--- src/rtl/cex_scanner_pkg.sv ---
// Shared definitions for the counterexample scanner: default assignment
// width and the controller state encoding.
package cex_scanner_pkg;

    // Number of checker input bits driven by the scanner.
    localparam int CEX_WIDTH = 31;

    // Controller states; the fourth encoding of the 2-bit field is illegal
    // and recovers to IDLE.
    typedef enum logic [1:0] {
        IDLE   = 2'd0,
        SCAN   = 2'd1,
        REPORT = 2'd2
    } state_e;

endpackage : cex_scanner_pkg

--- src/rtl/cex_scanner_if.sv ---
// Bundle of the scanner's control, checker and result signals. The slave
// modport is the scanner itself; the master modport is its environment
// (host issuing scans, external checker and result consumer).
interface cex_scanner_if
    import cex_scanner_pkg::*;
#(
    parameter int WIDTH = CEX_WIDTH
);

    // Scan control from the host.
    logic             start;
    logic             abort;
    logic [WIDTH-1:0] base;
    logic [WIDTH-1:0] limit;

    // Downstream combinational checker loop.
    logic [WIDTH-1:0] assign_o;
    logic             check_i;

    // Status and result handshake.
    logic             busy;
    logic             res_valid;
    logic             res_ready;
    logic             found;
    logic             aborted;
    logic [WIDTH-1:0] cex;
    logic [WIDTH:0]   evals;

    modport slave (
        input  start, abort, base, limit, check_i, res_ready,
        output assign_o, busy, res_valid, found, aborted, cex, evals
    );

    modport master (
        output start, abort, base, limit, check_i, res_ready,
        input  assign_o, busy, res_valid, found, aborted, cex, evals
    );

endinterface : cex_scanner_if

--- src/rtl/cex_scanner.sv ---
// Exhaustive counterexample scanner. Walks assignments base..limit
// (inclusive, wrapping modulo 2^WIDTH) through an external combinational
// checker, one per cycle, and reports the first falsifying assignment, an
// abort, or a clean pass together with the number of assignments evaluated.
// WIDTH must match the WIDTH of the connected interface instance.
module cex_scanner
    import cex_scanner_pkg::*;
#(
    parameter int WIDTH = CEX_WIDTH
) (
    input  logic          clk,
    input  logic          rst_n,
    cex_scanner_if.slave  bus
);

    state_e           state_q;
    logic [WIDTH-1:0] cur_q;
    logic [WIDTH-1:0] lim_q;
    logic [WIDTH:0]   evals_q;
    logic [WIDTH-1:0] cex_q;
    logic             found_q;
    logic             aborted_q;
    logic             busy_q;
    logic             res_valid_q;

    // Next assignment; all-ones rolls over to zero so wrapped ranges work.
    logic [WIDTH-1:0] cur_d;
    assign cur_d = cur_q + WIDTH'(1);

    // Controller and datapath: one registered FSM so every output is a flop.
    always_ff @(posedge clk or negedge rst_n) begin
        // NOTE: every register, datapath included, is cleared by reset because
        // the result ports must read zero while rst_n is low; there is no
        // memory array here that would make a full reset expensive.
        if (!rst_n) begin
            state_q     <= IDLE;
            cur_q       <= '0;
            lim_q       <= '0;
            evals_q     <= '0;
            cex_q       <= '0;
            found_q     <= 1'b0;
            aborted_q   <= 1'b0;
            busy_q      <= 1'b0;
            res_valid_q <= 1'b0;
        end else begin
            // NOTE: non-blocking assignments only, so every branch below reads
            // the pre-edge value of each register regardless of statement order.
            case (state_q)
                IDLE: begin
                    if (bus.start) begin
                        cur_q     <= bus.base;
                        lim_q     <= bus.limit;
                        evals_q   <= '0;
                        cex_q     <= '0;
                        found_q   <= 1'b0;
                        aborted_q <= 1'b0;
                        busy_q    <= 1'b1;
                        state_q   <= SCAN;
                    end
                end

                SCAN: begin
                    // The assignment on assign_o this cycle always counts,
                    // whatever the outcome.
                    evals_q <= evals_q + (WIDTH + 1)'(1);
                    if (!bus.check_i) begin
                        // A falsifier outranks a simultaneous abort.
                        cex_q       <= cur_q;
                        found_q     <= 1'b1;
                        res_valid_q <= 1'b1;
                        state_q     <= REPORT;
                    end else if (bus.abort) begin
                        aborted_q   <= 1'b1;
                        found_q     <= 1'b0;
                        res_valid_q <= 1'b1;
                        state_q     <= REPORT;
                    end else if (cur_q == lim_q) begin
                        found_q     <= 1'b0;
                        res_valid_q <= 1'b1;
                        state_q     <= REPORT;
                    end else begin
                        cur_q <= cur_d;
                    end
                end

                REPORT: begin
                    // Result registers are left untouched so they remain
                    // readable until the next accepted start.
                    if (bus.res_ready) begin
                        res_valid_q <= 1'b0;
                        busy_q      <= 1'b0;
                        state_q     <= IDLE;
                    end
                end

                default: begin
                    state_q     <= IDLE;
                    busy_q      <= 1'b0;
                    res_valid_q <= 1'b0;
                end
            endcase
        end
    end

    assign bus.assign_o  = cur_q;
    assign bus.busy      = busy_q;
    assign bus.res_valid = res_valid_q;
    assign bus.found     = found_q;
    assign bus.aborted   = aborted_q;
    assign bus.cex       = cex_q;
    assign bus.evals     = evals_q;

endmodule : cex_scanner

--- src/flat_wrapper.sv ---
// flat-port wrapper written by rule: the top's interface ports become plain ports
module cex_scanner_flat import cex_scanner_pkg::*;
#(
    parameter int WIDTH = CEX_WIDTH
)
  (clk, rst_n, bus_start, bus_abort, bus_base, bus_limit, bus_check_i, bus_res_ready, bus_assign_o, bus_busy, bus_res_valid, bus_found, bus_aborted, bus_cex, bus_evals);
  cex_scanner_if #(.WIDTH(WIDTH)) bus_i ();
  input  logic clk;
  input  logic rst_n;
  input wire logic [$bits(bus_i.start)-1:0] bus_start;
  input wire logic [$bits(bus_i.abort)-1:0] bus_abort;
  input wire logic [$bits(bus_i.base)-1:0] bus_base;
  input wire logic [$bits(bus_i.limit)-1:0] bus_limit;
  input wire logic [$bits(bus_i.check_i)-1:0] bus_check_i;
  input wire logic [$bits(bus_i.res_ready)-1:0] bus_res_ready;
  output wire logic [$bits(bus_i.assign_o)-1:0] bus_assign_o;
  output wire logic [$bits(bus_i.busy)-1:0] bus_busy;
  output wire logic [$bits(bus_i.res_valid)-1:0] bus_res_valid;
  output wire logic [$bits(bus_i.found)-1:0] bus_found;
  output wire logic [$bits(bus_i.aborted)-1:0] bus_aborted;
  output wire logic [$bits(bus_i.cex)-1:0] bus_cex;
  output wire logic [$bits(bus_i.evals)-1:0] bus_evals;
  assign bus_i.start = bus_start;
  assign bus_i.abort = bus_abort;
  assign bus_i.base = bus_base;
  assign bus_i.limit = bus_limit;
  assign bus_i.check_i = bus_check_i;
  assign bus_i.res_ready = bus_res_ready;
  assign bus_assign_o = bus_i.assign_o;
  assign bus_busy = bus_i.busy;
  assign bus_res_valid = bus_i.res_valid;
  assign bus_found = bus_i.found;
  assign bus_aborted = bus_i.aborted;
  assign bus_cex = bus_i.cex;
  assign bus_evals = bus_i.evals;
  cex_scanner #(.WIDTH(WIDTH)) u_core (.clk(clk), .rst_n(rst_n), .bus(bus_i));
endmodule
--- config.mk ---
export PLATFORM = asap7
export DESIGN_NAME = cex_scanner_flat
export DESIGN_NICKNAME = d
export VERILOG_FILES = /design/src/rtl/cex_scanner_pkg.sv /design/src/rtl/cex_scanner_if.sv /design/src/rtl/cex_scanner.sv /design/src/flat_wrapper.sv
export SDC_FILE = /design/constraint.sdc
export NUM_CORES = 1
export LEC_CHECK = 0
export BUFFER_PORTS_ARGS = -buffer_cell BUFx2_ASAP7_75t_R
export CAP_MARGIN = 20
export CORE_UTILIZATION = 55
export CORNER = TC
export DETAILED_ROUTE_END_ITERATION = 10
export HOLD_SLACK_MARGIN = 5.0
export PLACE_DENSITY = 0.76
export SYNTH_ARGS = -nofsm -noshare
export SYNTH_HDL_FRONTEND = slang
export SYNTH_SLANG_ARGS = --single-unit
--- constraint.sdc ---
# times in ps, capacitances in fF
create_clock -name clk -period 396 [get_ports clk]
set_input_delay 59.4 -clock clk [delete_from_list [all_inputs] [get_ports clk]]
set_output_delay 59.4 -clock clk [all_outputs]
set_load 0.5 [all_outputs]
==> metrics.md <==
| Metric | Value |
|---|---|
| CTS H-tree lvls | `4` |
| CTS Sinks | `between 100 and 150` |
| Routability cong. | `0.594` |
| Asr flop ratio synth | `100%` |
| Initial Util | `55.9%` |
| Syn Inst Count | `between 800 and 900` |
| Vias in the first global route | `around 8100` |
| Register area share after synthesis | `roughly 45%` |
| Initial drt markers | `~320` |
| Routed WL | `roughly 2.8 mm` |
| Post-route DRC | `0` |
| DRT M2 WL | `about 970 um` |
| Ys flop type | `DFFASRHQNx1` |
| N_diodes | `0` |
| Post-DP HPWL | `2.11 mm` |
| Number of fill cells | `1106` |
| Num rows | `between 50 and 60` |
| Worst Setup EP | `u_core.bus.evals[16]$_DFFE_PN0P_` |
| Via density per instance | `about 7.4` |
| CTS Buffer Depth | `2` |
| DR WL/cell | `about 2.3 um` |
| Outcome | `complete, no violations` |
| Synth top area share | `around 45%` |
| Leakage power total | `96.7 nW` |
| Post-Syn Area | `~110 um^2` |
| Top post-synthesis cells by area | `DFFASRHQNx1 45%, AO21x1 7.3%, OR3x1 5.1%` |
| Clk slew on worst S/H paths | `~15 ps` |
| Die Y-Extent | `around 16 um` |
| Max_slew headroom | `roughly 16%` |
| Largest net degree at the start of global routing | `between 60 and 70` |
| Setup TNS | `0 ps` |
| Syn-to-layout area delta | `24.5%` |
| Max-slew violations | `0` |
| PortBufs | `roughly 170` |
| Multi-input gate area | `approximately 52 um^2` |
| Maximum clock frequency | `2.66 GHz` |
| Synth Warn # | `1` |
| Clock Skew | `approximately 5.5 ps` |
| Gr ovfl total | `0` |
| Tcrit/Tclk final | `a little over nine tenths` |
| Fin nets | `around 1200` |
| TritonCTS buffer count | `17` |
| Max Cap Viol | `0` |
| Synth Register Bits | `~130` |
| Die area | `between 200 and 300 um^2` |
| Yosys cell types | `35` |
| Crit Reg-Reg Endpoint | `u_core.bus.evals[16]$_DFFE_PN0P_` |
| Die Span X | `16.2 um` |
| GRT Util Overall | `between 10% and 20%` |
| M3 WL post-DR | `about 1.3 mm` |
| Share of cells above drive strength 1 | `29.7%` |
| Post-synthesis average cell area | `~0.14 um^2` |
| Worst Path Max Fanout | `9` |
| Worst hold path type | `in -> reg` |
| Crit start category | `flop` |
| Drt pass-1 iters | `4` |
| Worst EP required | `460 ps` |
| Total power | `2.13 mW` |
| Post-route antenna net violation count | `0` |
| Max VDD drop | `6600 uV` |
| CP Class | `reg -> reg` |
| Worst R2R Path Depth | `6` |
| Worst-Margin Slew | `267 ps` |
| R2R Setup Slk | `20 ps` |
| Register area | `49.7 um^2` |
| Via count | `just over 9000` |
| CTS tree | `done` |
| Unrepaired setup endpoints after global routing | `false` |
| # setup viols final | `0` |
| First-pass GRT wire length | `approximately 4.3 mm` |
| Core area | `between 150 and 200 um^2` |
| Crit. End Element | `flop` |
| Crit path DAT | `440 ps` |
| Resized cells post-CTS | `0` |
| Crit Reg-Reg Startpoint | `u_core.bus.evals[1]$_DFFE_PN0P_` |
| Pwr Density | `about 15000 mW/mm^2` |
| I/O Pins | `~170` |
| Clock tree root driver cell | `BUFx4` |
| Worst-Skew Late Latency | `approximately 84 ps` |
| Fin. Hold Viols | `0` |
| Fin crit period | `between 300 and 400 ps` |
| M4 wire len | `~440 um` |
| Crit path launch | `u_core.bus.evals[1]$_DFFE_PN0P_` |
| Leading area contributor after synthesis | `DFFASRHQNx1` |
==> cell usage after synthesis, types with 2 or more instances <==
cell,n
DFFASRHQNx1,131
INVx1,125
AO21x1,93
OR3x1,65
BUFx2,53
NOR2x1,53
AND3x1,47
OAI21x1,38
XNOR2x2,32
OR4x1,27
AO221x1,17
AND4x1,16
AO32x1,14
OR2x2,14
NAND2x1,11
OA21x2,11
AO22x1,10
AND2x2,8
AOI21x1,8
OA211x2,7
OR5x1,6
AND5x1,3
BUFx3,3
NOR3x1,3
AOI211x1,2
AOI221x1,2
AOI22x1,2
OA22x2,2
OAI22x1,2
==> sequential cells by signal, summed over array words and instances (netlist names) <==
register,cells
u_core.bus.res_valid,1
u_core.bus.assign_o,31
u_core.bus.evals,32
u_core.bus.busy,1
u_core.bus.found,1
u_core.bus.aborted,1
u_core.state_q,2
u_core.bus.cex,31
u_core.lim_q,31
==> where the power goes <==
part | total, mW | switching [mW] | internal, mW | leakage, nW
registers | 0.711 | 0.163 | 0.547 | 21.1
logic | 1.02 | 0.507 | 0.515 | 68.3
clock network | 0.401 | 0.172 | 0.229 | 7.24
==> per-layer routing <==
| layer | share of wire, % | GRT usage [%] |
|---|---|---|
| M2 | 34 | 31.7 |
| M7 | 0 | 0 |
| M3 | 46 | 23.9 |
| M4 | 15 | 4.41 |
| M6 | 0 | 0 |
| M5 | 4.4 | 4.19 |
==> repair_timing <==
item	4_1_cts	5_1_grt
setup buffers	0	0
endpoints found under the hold margin	78	3
hold buffers	34	1
==> logic make-up after synthesis <==
kind of cell / synth area share (%)
AOI/OAI and AO/OA: 20.6
xor gates and xnor gates: 4.78
buffers and inverters: 8.77
DFF: 44.7
other: 0.0394
and+or+nand+nor: 21.0
==> critical path: stages (launching register included) <==
cell and delay [ps]:
DFFASRHQNx1 73, OR5x1 66, OR4x2 66, OR2x2 43, OR4x1 51, OR4x1 43
NAND2x1 12
==> stage by stage <==
stage | setup slack [ps] | util (%) | instances | hold slack [ps] | cell area [um^2]
2_1_floorplan | 38.3 | - | 941 | 38.2 | 117
3_3_place_gp | 32.4 | 65.7 | 1184 | 56.4 | 131
3_5_place_dp | 26.6 | 65.7 | 1184 | 56.8 | 131
4_1_cts | 22.7 | 69.6 | 1250 | 9.54 | 138
5_1_grt | 12.8 | 69.6 | 1251 | 6.49 | 138
6_report | 19.7 | 69.6 | 1251 | 12.1 | 138
==> layout by cell type, fill, tap and decap left out, drive strengths merged, types with 2 or more instances in the layout <==
| cell type | n |
|---|---|
| AND3 | 47 |
| AO21 | 93 |
| BUF | 254 |
| DFFASRHQN | 131 |
| AOI211 | 2 |
| AO32 | 14 |
| OA21 | 11 |
| TIEHI | 131 |
| OR4 | 28 |
| INV | 134 |
| OR5 | 6 |
| AO22 | 10 |
| NOR2 | 53 |
| OR3 | 65 |
| OAI22 | 2 |
| OR2 | 14 |
| OA211 | 7 |
| XNOR2 | 33 |
| NOR3 | 3 |
| AND2 | 8 |
| AND4 | 16 |
| AO221 | 17 |
| AND5 | 3 |
| AOI22 | 2 |
| AOI21 | 8 |
| OAI21 | 38 |
| AOI221 | 2 |
| OA22 | 2 |
| NAND2 | 11 |
==> worst min-delay path by stage <==
stage	end	depth (start not counted)	startpoint	slack, ps
floorplan	u_core.bus.aborted$_DFFE_PN0P_	0	rst_n	38
global placement	u_core.bus.cex[30]$_DFFE_PN0P_	1	u_core.bus.cex[30]$_DFFE_PN0P_	56
detailed placement	u_core.bus.cex[16]$_DFFE_PN0P_	1	u_core.bus.cex[16]$_DFFE_PN0P_	57
CTS	u_core.bus.evals[10]$_DFFE_PN0P_	2	rst_n	10
global route	u_core.lim_q[29]$_DFFE_PN0P_	3	bus_limit[29]	6
finish	u_core.lim_q[15]$_DFFE_PN0P_	3	bus_limit[15]	12
==> layout make-up <==
cell class	count	area share, %
clock buffer	23	3.07
tap	104	2.19
timing repair buffer	231	12.8
inverter	125	3.96
tie	131	4.15
clock inverter	9	0.622
multi-input combinational	497	37.3
sequential	131	35.9
(Power assumes the default switching activity.)
